<file path="config.mk">
export PLATFORM = ihp-sg13g2
export DESIGN_NAME = cpu_bus_initiator
export DESIGN_NICKNAME = d
export VERILOG_FILES = /design/src/rtl/tf_bus_pkg.sv /design/src/rtl/bus_timeout_counter.sv /design/src/rtl/cpu_bus_initiator.sv
export SDC_FILE = /design/constraint.sdc
export NUM_CORES = 1
export LEC_CHECK = 0
export BUFFER_PORTS_ARGS = -buffer_cell sg13g2_buf_2
export CAP_MARGIN = 10
export CORE_UTILIZATION = 45
export CTS_BUF_LIST = sg13g2_buf_2 sg13g2_buf_4 sg13g2_buf_8
export CTS_CLUSTER_DIAMETER = 40
export DETAILED_ROUTE_END_ITERATION = 10
export GPL_TIMING_DRIVEN = 1
export HOLD_SLACK_MARGIN = 0.05
export PLACE_DENSITY = 0.77
export SYNTH_ARGS = -nofsm -noshare
export SYNTH_HDL_FRONTEND = slang
export SYNTH_SLANG_ARGS = --single-unit
</file>
<file path="constraint.sdc">
create_clock -name clkcpu_i -period 4.9 [get_ports clkcpu_i]
set_clock_uncertainty 0.1 [all_clocks]
set_input_delay 1.225 -clock clkcpu_i [delete_from_list [all_inputs] [get_ports clkcpu_i]]
set_output_delay 1.225 -clock clkcpu_i [all_outputs]
set_load 0.02 [all_outputs]
</file>
<file path="src/rtl/tf_bus_pkg.sv">
// Shared definitions for the 68020-style local bus: size codes, initiator
// state encoding and default timing parameters.
package tf_bus_pkg;

  localparam logic [1:0] SIZ_LONG  = 2'b00;
  localparam logic [1:0] SIZ_BYTE  = 2'b01;
  localparam logic [1:0] SIZ_WORD  = 2'b10;
  localparam logic [1:0] SIZ_3BYTE = 2'b11;

  localparam int DEFAULT_TIMEOUT  = 64;
  localparam int DEFAULT_IDLE_GAP = 1;

  typedef enum logic [2:0] {
    ST_IDLE    = 3'd0,
    ST_ADDR    = 3'd1,
    ST_STROBE  = 3'd2,
    ST_WAIT    = 3'd3,
    ST_TERM    = 3'd4,
    ST_RECOVER = 3'd5
  } init_state_t;

endpackage

</file>
<file path="src/rtl/bus_timeout_counter.sv">
// Bus cycle watchdog: counts enabled cycles from a clear and flags the
// terminal count TIMEOUT_CYCLES - 1; holds there until cleared.
module bus_timeout_counter #(
  parameter int TIMEOUT_CYCLES = 64
) (
  input  logic clk_i,
  input  logic rst_i,
  input  logic clear_i,
  input  logic enable_i,
  output logic expire_o
);

  localparam int W = (TIMEOUT_CYCLES > 2) ? $clog2(TIMEOUT_CYCLES) : 1;
  localparam logic [W-1:0] TERMINAL = W'(TIMEOUT_CYCLES - 1);

  logic [W-1:0] cnt_q;

  always_ff @(posedge clk_i or posedge rst_i) begin
    if (rst_i) begin
      cnt_q <= '0;
    end else if (clear_i) begin
      cnt_q <= '0;
    end else if (enable_i && (cnt_q != TERMINAL)) begin
      cnt_q <= cnt_q + 1'b1;
    end
  end

  assign expire_o = (cnt_q == TERMINAL);

endmodule

</file>
<file path="src/rtl/cpu_bus_initiator.sv">
// Single-beat 68020-style bus master: runs one AS20/DS20 cycle per request,
// ends it on READY_N or on timeout, then holds AS20 high for IDLE_GAP cycles.
//
// state   | meaning
// IDLE    | waiting for REQ, request captured on REQ
// ADDR    | A/SIZ/RW20 (and write data) driven, strobes high
// STROBE  | AS20 low; DS20 low for reads; watchdog starts
// WAIT    | strobes low, READY_N or watchdog ends the cycle
// TERM    | strobes released, ACK or ERR pulse
// RECOVER | AS20 held high before the next capture
module cpu_bus_initiator
  import tf_bus_pkg::*;
#(
  parameter int TIMEOUT_CYCLES = DEFAULT_TIMEOUT,
  parameter int IDLE_GAP       = DEFAULT_IDLE_GAP
) (
  input  logic        clkcpu_i,
  input  logic        reset_i,
  input  logic        req_i,
  input  logic        req_rw_i,
  input  logic [23:0] req_addr_i,
  input  logic [1:0]  req_siz_i,
  input  logic [31:0] req_wdata_i,
  output logic        ack_o,
  output logic        err_o,
  output logic [31:0] rdata_o,
  output logic        busy_o,
  output logic [23:0] a_o,
  output logic [1:0]  siz_o,
  output logic        as20_o,
  output logic        ds20_o,
  output logic        rw20_o,
  output logic [31:0] d_out_o,
  output logic        d_oe_o,
  input  logic [31:0] d_in_i,
  input  logic        ready_n_i
);

  localparam int GW = (IDLE_GAP > 1) ? $clog2(IDLE_GAP) : 1;

  init_state_t   state_q, state_d;
  logic [23:0]   addr_q;
  logic [1:0]    siz_q;
  logic          rw_q;
  logic [31:0]   wdata_q;
  logic [31:0]   rdata_q;
  logic          ok_q;
  logic [GW-1:0] gap_q;
  logic          expire;

  // Watchdog reads 0 during STROBE, so it hits TIMEOUT_CYCLES - 1 on the
  // last WAIT cycle, TIMEOUT_CYCLES cycles after AS20 fell.
  bus_timeout_counter #(
    .TIMEOUT_CYCLES(TIMEOUT_CYCLES)
  ) u_timeout (
    .clk_i   (clkcpu_i),
    .rst_i   (reset_i),
    .clear_i (state_q == ST_ADDR),
    .enable_i((state_q == ST_STROBE) || (state_q == ST_WAIT)),
    .expire_o(expire)
  );

  always_ff @(posedge clkcpu_i or posedge reset_i) begin
    if (reset_i) begin
      state_q <= ST_IDLE;
      addr_q  <= '0;
      siz_q   <= SIZ_LONG;
      rw_q    <= 1'b1;
      wdata_q <= '0;
      rdata_q <= '0;
      ok_q    <= 1'b0;
      gap_q   <= '0;
    end else begin
      state_q <= state_d;
      if ((state_q == ST_IDLE) && req_i) begin
        addr_q  <= req_addr_i;
        siz_q   <= req_siz_i;
        rw_q    <= req_rw_i;
        wdata_q <= req_wdata_i;
      end
      if (state_q == ST_WAIT) begin
        ok_q <= ~ready_n_i;
        if (!ready_n_i && rw_q) rdata_q <= d_in_i;
      end
      if (state_q == ST_TERM) begin
        gap_q <= GW'(IDLE_GAP - 1);
      end else if ((state_q == ST_RECOVER) && (gap_q != '0)) begin
        gap_q <= gap_q - 1'b1;
      end
    end
  end

  always_comb begin
    state_d = state_q;
    unique case (state_q)
      ST_IDLE:    if (req_i) state_d = ST_ADDR;
      ST_ADDR:    state_d = ST_STROBE;
      ST_STROBE:  state_d = ST_WAIT;
      ST_WAIT:    if (!ready_n_i || expire) state_d = ST_TERM;
      ST_TERM:    state_d = ST_RECOVER;
      ST_RECOVER: if (gap_q == '0) state_d = ST_IDLE;
      default:    state_d = ST_IDLE;
    endcase
  end

  always_comb begin
    as20_o = 1'b1;
    ds20_o = 1'b1;
    d_oe_o = 1'b0;
    ack_o  = 1'b0;
    err_o  = 1'b0;
    busy_o = (state_q != ST_IDLE);
    unique case (state_q)
      ST_ADDR:   d_oe_o = ~rw_q;
      ST_STROBE: begin
        as20_o = 1'b0;
        ds20_o = ~rw_q;
        d_oe_o = ~rw_q;
      end
      ST_WAIT: begin
        as20_o = 1'b0;
        ds20_o = 1'b0;
        d_oe_o = ~rw_q;
      end
      ST_TERM: begin
        ack_o = ok_q;
        err_o = ~ok_q;
      end
      default: ;
    endcase
  end

  assign a_o     = addr_q;
  assign siz_o   = siz_q;
  assign rw20_o  = rw_q;
  assign d_out_o = wdata_q;
  assign rdata_o = rdata_q;

endmodule

</file>
Yosys cells after proc, flatten, opt, wreduce, memory -nomap -nowiden
Cells that the tools add are included.
{ "totals": {"in_bits": 95, "mem_count": 0, "ram_bits": 0, "reg_bits": 102, "out_inout_bits": 97, "latch_bits": 0, "wordCells": 52, "mem_bits_ro": 0} }
{ "op_classes": {"muxes": 13, "shifts": 0, "addsub": 2, "multipliers": 0, "n_eq_ne": 10, "div": 0, "bitwise_logic": 3, "reduce_logical": 15, "magnitude_cmp": 0} }
{ "ops": {"columns": ["cell", "count"], "rows": [
  ["$pmux W3 S6", 1],
  ["$mux W6", 2],
  ["$mux W3", 3],
  ["$add A6 B1 Y6 const B", 1],
  ["$eq A3 B2 Y1 const B", 2],
  ["$eq A3 B3 Y1 const B", 2],
  ["$eq A6 B6 Y1 const B", 1],
  ["$mux W1", 6],
  ["$ne A6 B6 Y1 const B", 1],
  ["$logic_and A1 B1 Y1", 4],
  ["$ne A2 B2 Y1 const B", 2],
  ["$reduce_bool A2 Y1", 2],
  ["$eq A3 B1 Y1 const B", 1],
  ["$logic_not A3 Y1", 1],
  ["$not A1 Y1", 3],
  ["$reduce_and A3 Y1", 1],
  ["$reduce_bool A3 Y1", 1],
  ["$reduce_or A3 Y1", 1],
  ["$logic_or A1 B1 Y1", 2],
  ["$ne A2 B1 Y1 const B", 1],
  ["$pmux W1 S2", 1],
  ["$reduce_and A2 Y1", 1],
  ["$reduce_or A2 Y1", 1],
  ["$logic_not A1 Y1", 1],
  ["$sub A1 B1 Y1 const B", 1]
]} }

Longest topological paths before layout
Gate-level depths: netlist of run 1.
{ "logic_depth": {"ltp_word": 5, "ltp_mapped": 6, "ltp_nobuf": 4} }

Modules after synthesis
A second synthesis of run 1 with hierarchy kept.
{ "unflattened": {"hier_cells": 262, "hier_area_um2": 7342.9} }
{ "by_module_without_submodules": {"columns": ["module", "seq_area_each_um2", "area_each_um2", "cells_each", "instances"], "rows": [
  ["cpu_bus_initiator", 4702.9, 6804.0, 230, 1],
  ["bus_timeout_counter", 293.9, 538.9, 32, 1]
]} }

Least setup slack after synthesis of run 1
No wires, ideal clock.
{ "synth_timing": {"path_kind": "in2reg", "startpoint": "input port ready_n_i", "endpoint": "register rdata_q[0], in the netlist rdata_o[0]", "cell_stages": 3, "t_required_ps": 4678, "n_path_buf": 1, "setup_slack_ps": 2920, "t_arrival_ps": 1758, "setup_time_ps": 122, "path_cell_list": "nor3_2 buf_8 mux2_1"} }
{ "synth_between": {"elab_chain_cells": 3} }
{ "synth_lines": {"columns": ["item", "line", "source"], "rows": [
  ["from (decl)", "cpu_bus_initiator.sv:36", "input logic ready_n_i"],
  ["$logic_not A1 Y1", "cpu_bus_initiator.sv:83", "if (!ready_n_i && rw_q) rdata_q <= d_in_i;"],
  ["$logic_and A1 B1 Y1", "cpu_bus_initiator.sv:83", null],
  ["$reduce_and A2 Y1 (no source line)", null, null],
  ["to (signal assigned)", "cpu_bus_initiator.sv:83", null],
  ["to (decl)", "cpu_bus_initiator.sv:46", "logic [31:0] rdata_q;"]
]} }
No other way between the ends.
A chain may end at the register's enable or synchronous reset.

Worst setup path in the final report of run 1
{ "layout_timing": {"startpoint": "register state_q[0]", "endpoint": "output port err_o"} }
{ "layout_between": {"elab_chain_cells": 2} }
{ "layout_lines": {"columns": ["item", "line", "source"], "rows": [
  ["from (decl)", "cpu_bus_initiator.sv:41", "init_state_t state_q, state_d;"],
  ["from (signal assigned)", "cpu_bus_initiator.sv:74", "state_q <= state_d;"],
  ["$eq A3 B3 Y1", "cpu_bus_initiator.sv:113", "unique case (state_q)"],
  ["$mux W1", "cpu_bus_initiator.sv:113", null],
  ["to (decl)", "cpu_bus_initiator.sv:25", "output logic err_o,"]
]} }
No other way between the ends.

==> results_dict.tcl, run 1 <==
set metrics [dict create \
    first_iter_violations 96 \
    critical_path_peak_fanout 8 \
    clk_pin_slew_ps 40 \
    max_cap_viol_count 0 \
    grt.overflow.total 0 \
    layout.cells.non_filler 512 \
    maximum_number_of_pins_on_one_net_before_global_route_repair 17 \
    syn_area_per_cell_um2 27.1 \
    cts_tree "done" \
    min_delay_worst_endpoint "gap_q" \
    synth_compound_area_frac 0.0253 \
    final_nets 599 \
    synth.area.mux_share 0.219 \
    yosys_warnings 1 \
    area_of_the_die_um2 26800 \
    cp_common_cell "sg13g2_nor2_1" \
    rows 33 \
    cts_buf_count 17 \
    timing.critical_path.to_type "output pin" \
    vias 2828 \
    core_region_area_um2 16000 \
    netlist_instances 276 \
    mostFrequentLayoutCell "sg13g2_buf_2" \
    number_of_synthesized_register_bits 102 \
    dieWidth_um 164 \
    initial_utilization 0.467 \
    yosysTopAreaCell "sg13g2_dfrbpq_1" \
    grt_pass1_wl_um 22100 \
    synth_top_area_share 0.669 \
    worst-path-buf-inv 1 \
    share_clk_of_total_power 0.136 \
    detailedPlace.worstSlack_ps 2320 \
    post_drt_wl_per_cell_um 30.2 \
    critPathKind "reg -> out" \
    syn2layout_area_growth_pct 29.5 \
    timing.hold.worst_path_depth 1 \
    clockBufferDepth 2 \
    grt_antenna_before_repair 0 \
    tightest_slew_ps 432 \
    clock_period_minus_final_worst_setup_slack_ps 2450 \
    htreeDepth 4 \
    final_max_slew_viol_count 0 \
    power.switching_w 0.000865 \
    holdCritPathClass "reg -> reg" \
    grt_setup_unrepaired "no" \
    buffers_added_on_ports 191 \
    reg2reg_from "state_q[0]" \
    die_h_um 164 \
    drc 0 \
    synth_area_um2 7470 \
    grt_util_metal3 0.122 \
    clock_latency_ps 330 \
    fraction_of_power_spent_switching_nets 0.260 \
    relSlewSlack 0.828 \
    clk_root_buffer_cell "sg13g2_buf_4" \
    synth_cell_types 25 \
    cts_hold_repair.buffers 0 \
    placed_cell_area_um2 9220 \
    grt.busiest_layer "Metal2" \
    power_density_nw_per_um2 343 \
    worst_path_cell_chain "nor2_1, nand2_1, nor2_1, buf_2" \
    final_instance_area_um2 9670 \
    globalRoutemetal4Util 0 \
    outcome "complete, but fails checks" \
    grt.total_usage 0.0751 \
    failing_checks "max-fanout violations" \
    fin_util 0.605 \
    cts_sinks 102 \
    power.share.sequential 0.553 \
    combinationalPowerShare 0.310 \
    report.final.setup_viol 0 \
    synth-simple-area-share 0.0549 \
    regToRegEndpoint "d_out_o[9]" \
    postRouteWirelength_um 15500 \
    dpl.hpwl_um 12700 \
    ant_nets 0 \
    fin_setup_tns_ps 0 \
    synth_nets 371 \
    tap-cell-count 0 \
    critical-path-max-stage-delay_ps 240 \
    gpl.final_weighted_congestion 0.568 \
    post-place-cells 485 \
    avgViaCountPerCell 5.52 \
    xor_xnor_portion_of_the_synthesized_cell_area 0 \
    layout_common_cells "sg13g2_buf_2 (191), sg13g2_dfrbpq_1 (102), sg13g2_mux2_1 (90), sg13g2_buf_1 (31)" \
    cts-resized-gates 0 \
    cp_data_required_time_ps 3580 \
    power.leakage_nw 474 \
    postCtsSetupBuffers 0 \
    report.final.hold_viol_count 0 \
    crit_slowest_cell "sg13g2_dfrbpq_1" \
    power.ir.vdd_worst_mv 2.06 \
    worstRegToRegCells 5 \
    yosysSeqAreaShare 0.669 \
    startpoint_type "register" \
    number_of_global_route_vias_before_repair 3073 \
    dominant_combinational_cell_family_by_area_after_synthesis "multiplexers" \
    final.period_utilization 0.500 \
    dominantRegCellSynth "sg13g2_dfrbpq_1" \
    hold_start "gap_q" \
    ios 192 \
    timing.critical_path.max_delay_family "simple AND/OR/NAND/NOR gates" \
    antenna_cells 0 \
    achievable-frequency_mhz 408 \
    drive_above_1_share 0.410 \
    gr-usage-metal2 0.185 \
    worst-r2r-setup-slack_ps 3110 \
    p_int_w 0.00245 \
    worst-endpoint-arrival_ps 1130 \
    synth.top_cells.by_area "sg13g2_dfrbpq_1 (67%), sg13g2_mux2_1 (22%), sg13g2_buf_8 (1.3%)" \
    timing.final.ws_setup_ps 2450 \
    dr.pass1.iters 4 \
    fanout_violations 1 \
]
metrics by stage:
stage / hold WS (ps) / power, W
2_1_floorplan: 165 / 0.00248
3_3_place_gp: 182 / 0.00287
3_5_place_dp: 182 / 0.00290
4_1_cts: 195 / 0.00335
5_1_grt: 211 / 0.00347
6_report: 192 / 0.00332
power groups by stage:
stage	logic [W]	clock network [W]	registers [W]
after CTS	0.00105	0.000464	0.00184
after detailed placement	0.00105	0	0.00185
after global routing	0.00110	0.000495	0.00187
after floorplan	0.000450	0	0.00203
after global placement	0.00102	0	0.00185
final	0.00103	0.000452	0.00184
cell usage after synthesis, types with 3 or more instances:
| master | number |
|---|---|
| sg13g2_a21oi_1 | 9 |
| sg13g2_and2_1 | 3 |
| sg13g2_buf_4 | 6 |
| sg13g2_buf_8 | 4 |
| sg13g2_dfrbpq_1 | 102 |
| sg13g2_inv_1 | 6 |
| sg13g2_mux2_1 | 90 |
| sg13g2_nand2_1 | 10 |
| sg13g2_nand2b_1 | 8 |
| sg13g2_nor2_1 | 8 |
| sg13g2_nor3_1 | 7 |
| sg13g2_o21ai_1 | 5 |
state kept, by name, indices dropped and copies added (netlist names):
name,count
u_timeout.cnt_q,6
rw20_o,1
ok_q,1
state_q,3
a_o,24
d_out_o,32
gap_q,1
siz_o,2
rdata_o,32
kinds of logic after synthesis:
family | count (synthesis)
flip-flops | 102
buffers and inverters | 19
AND/OR/NAND/NOR | 46
AO/OA/AOI/OAI | 19
multiplexers | 90
worst max path at each step:
stage,from,endpoint,cells after the start
after floorplan,reset_i,a_o[0],1
after global placement,req_i,d_out_o[9],5
after detailed placement,req_i,d_out_o[9],5
after CTS,state_q[0],err_o,4
after global routing,state_q[0],err_o,4
final,state_q[0],err_o,4
routing by layer:
layer | vias to the layer above | wire length, um
Metal1 | 1511 | -
Metal2 | 1295 | 8550
Metal3 | 22 | 6770
Metal4 | 0 | 144
Metal5 | - | 0
area by class of cell:
cell class	count	area (um^2)
clock buffer	17	392
sequential	102	5000
inverter	6	32.7
fill	761	6320
clock inverter	10	54.4
timing repair buffer	222	1960
multi-input combinational	155	2230
Note: power is estimated with default switching activity, not from simulation.
==> run 2, diff against run 1 <==
--- a/config.mk
+++ b/config.mk
@@ -13,7 +13,7 @@
 export DETAILED_ROUTE_END_ITERATION = 10
 export GPL_TIMING_DRIVEN = 1
 export HOLD_SLACK_MARGIN = 0.05
-export PLACE_DENSITY = 0.77
+export PLACE_DENSITY = 0.8
 export SYNTH_ARGS = -nofsm -noshare
 export SYNTH_HDL_FRONTEND = slang
 export SYNTH_SLANG_ARGS = --single-unit
==> constraint.sdc (replaced) <==
create_clock -name clkcpu_i -period 2.1 [get_ports clkcpu_i]
set_clock_uncertainty 0.1 [all_clocks]
set_input_delay 0.525 -clock clkcpu_i [delete_from_list [all_inputs] [get_ports clkcpu_i]]
set_output_delay 0.525 -clock clkcpu_i [all_outputs]
set_load 0.02 [all_outputs]
==> run 2 against run 1 <==
Against the previous run:
- the flow still finishes with violations (max-fanout violations)
- sequential cell count stayed put
- critical path depth unchanged
- first-iteration DRC count increased by 100%
- clock power increased by 140%
- final area up 0.51%
- register-to-register slack got worse by 2500 ps
- combinational power increased by 140%
- highest routed layer unchanged
==> results_dict.tcl, run 2 (same netlist as run 1, synthesis figures left out) <==
set metrics [dict create \
    startpoint_type "register" \
    gpl.final_weighted_congestion 0.554 \
    rows 33 \
    antenna_cells 0 \
    relSlewSlack 0.889 \
    grt_pass1_wl_um 23400 \
    regToRegEndpoint "d_out_o[10]" \
    worstRegToRegCells 5 \
    outcome "complete, but fails checks" \
    fraction_of_power_spent_switching_nets 0.265 \
    dr.pass1.iters 4 \
    final_nets 605 \
    tap-cell-count 0 \
    cts_buf_count 17 \
    final.period_utilization 0.862 \
    area_of_the_die_um2 26800 \
    achievable-frequency_mhz 553 \
    power.share.sequential 0.549 \
    power.switching_w 0.00207 \
    vias 2942 \
    first_iter_violations 192 \
    ios 192 \
    share_clk_of_total_power 0.137 \
    syn2layout_area_growth_pct 30.1 \
    maximum_number_of_pins_on_one_net_before_global_route_repair 17 \
    grt.total_usage 0.0800 \
    grt.overflow.total 0 \
    final_max_slew_viol_count 0 \
    hold_start "gap_q" \
    cts_hold_repair.buffers 0 \
    grt_setup_unrepaired "no" \
    cts_tree "done" \
    clk_pin_slew_ps 40 \
    ant_nets 0 \
    number_of_global_route_vias_before_repair 3187 \
    clock_latency_ps 330 \
    min_delay_worst_endpoint "gap_q" \
    timing.hold.worst_path_depth 1 \
    cp_common_cell "sg13g2_nand2b_1" \
    die_h_um 164 \
    failing_checks "max-fanout violations" \
    fin_setup_tns_ps 0 \
    buffers_added_on_ports 191 \
    fin_util 0.608 \
    power.leakage_nw 471 \
    critical_path_peak_fanout 8 \
    clockBufferDepth 2 \
    worst_path_cell_chain "buf_1, nand2b_1, nand2b_1, buf_2" \
    layout_common_cells "sg13g2_buf_2 (193), sg13g2_dfrbpq_1 (102), sg13g2_mux2_1 (90), sg13g2_buf_1 (35), sg13g2_buf_8 (16)" \
    fanout_violations 1 \
    combinationalPowerShare 0.314 \
    power.ir.vdd_worst_mv 5.61 \
    report.final.setup_viol 0 \
    grt_antenna_before_repair 0 \
    cp_data_required_time_ps 1470 \
    critical-path-max-stage-delay_ps 240 \
    timing.critical_path.to_type "output pin" \
    report.final.hold_viol_count 0 \
    avgViaCountPerCell 5.68 \
    total_power_w 0.00781 \
    core_region_area_um2 16000 \
    holdCritPathClass "reg -> reg" \
    placed_cell_area_um2 9270 \
    cts_sinks 102 \
    htreeDepth 4 \
    post_drt_wl_per_cell_um 31.5 \
    critPathKind "reg -> out" \
    worst-endpoint-arrival_ps 1180 \
    mostFrequentLayoutCell "sg13g2_buf_2" \
    cts-resized-gates 0 \
    reg2reg_from "state_q[0]" \
    drc 0 \
    postCtsSetupBuffers 0 \
    postRouteWirelength_um 16300 \
    p_int_w 0.00573 \
    dieWidth_um 164 \
    power_density_nw_per_um2 804 \
    clock_period_minus_final_worst_setup_slack_ps 1810 \
    drive_above_1_share 0.411 \
    dpl.hpwl_um 13400 \
    tightest_slew_ps 278 \
    worst-r2r-setup-slack_ps 570 \
    crit_slowest_cell "sg13g2_dfrbpq_1" \
    initial_utilization 0.467 \
    clk_root_buffer_cell "sg13g2_buf_4" \
    num-fill-cells 768 \
    max_cap_viol_count 0 \
    final_instance_area_um2 9710 \
]
## run 2: cell types whose count changed in the layout (fill, tap and decap cells not counted), sizes merged
cell	delta
buf	+6
## run 2: worst max-delay path by stage
stage	start	endpoint	slack (ps)	cells after the start
finish	state_q[1]	ds20_o	290	4
floorplan	reset_i	a_o[0]	370	1
global route	state_q[1]	ds20_o	190	4
detailed placement	req_i	d_out_o[10]	500	5
global placement	req_i	a_o[17]	540	5
CTS	state_q[1]	ds20_o	260	4
## run 2: power groups by stage
stage / logic, W / clock network, W / registers, W
detailed placement: 0.00247 / 0 / 0.00432
global placement: 0.00240 / 0 / 0.00430
finish: 0.00245 / 0.00107 / 0.00428
CTS: 0.00248 / 0.00110 / 0.00429
global route: 0.00262 / 0.00117 / 0.00437
floorplan: 0.00105 / 0 / 0.00472
## run 2: per-layer routing
metal	vias up	global-route usage	wire, um
Metal1	1524	-	-
Metal2	1369	0.217	9590
Metal3	49	0.114	6420
Metal4	0	0	309
Metal5	-	0	0
## run 2: layout make-up
cell class | instances | area [um^2] | area share
Sequential cell | 102 | 5000 | 0.514
Timing Repair Buffer | 228 | 2000 | 0.206
Multi-Input combinational cell | 155 | 2230 | 0.230
Inverter | 6 | 34.5 | 0.00355
Clock buffer | 17 | 392 | 0.0403
Clock inverter | 10 | 54.4 | 0.00560
## run 2: critical path, delay by kind of cell, from the launching register on
| kind | cells | cell delay [ps] |
|---|---|---|
| buffers and inverters | 2 | 280 |
| flip-flops | 1 | 240 |
| AND/OR/NAND/NOR | 2 | 330 |
## run 2: metrics by stage
stage,hold slack [ps],std cells,worst slack [ps]
after floorplan,165,276,375
after global placement,182,491,540
after detailed placement,196,491,496
after CTS,207,518,261
after global routing,209,518,190
final,203,518,290
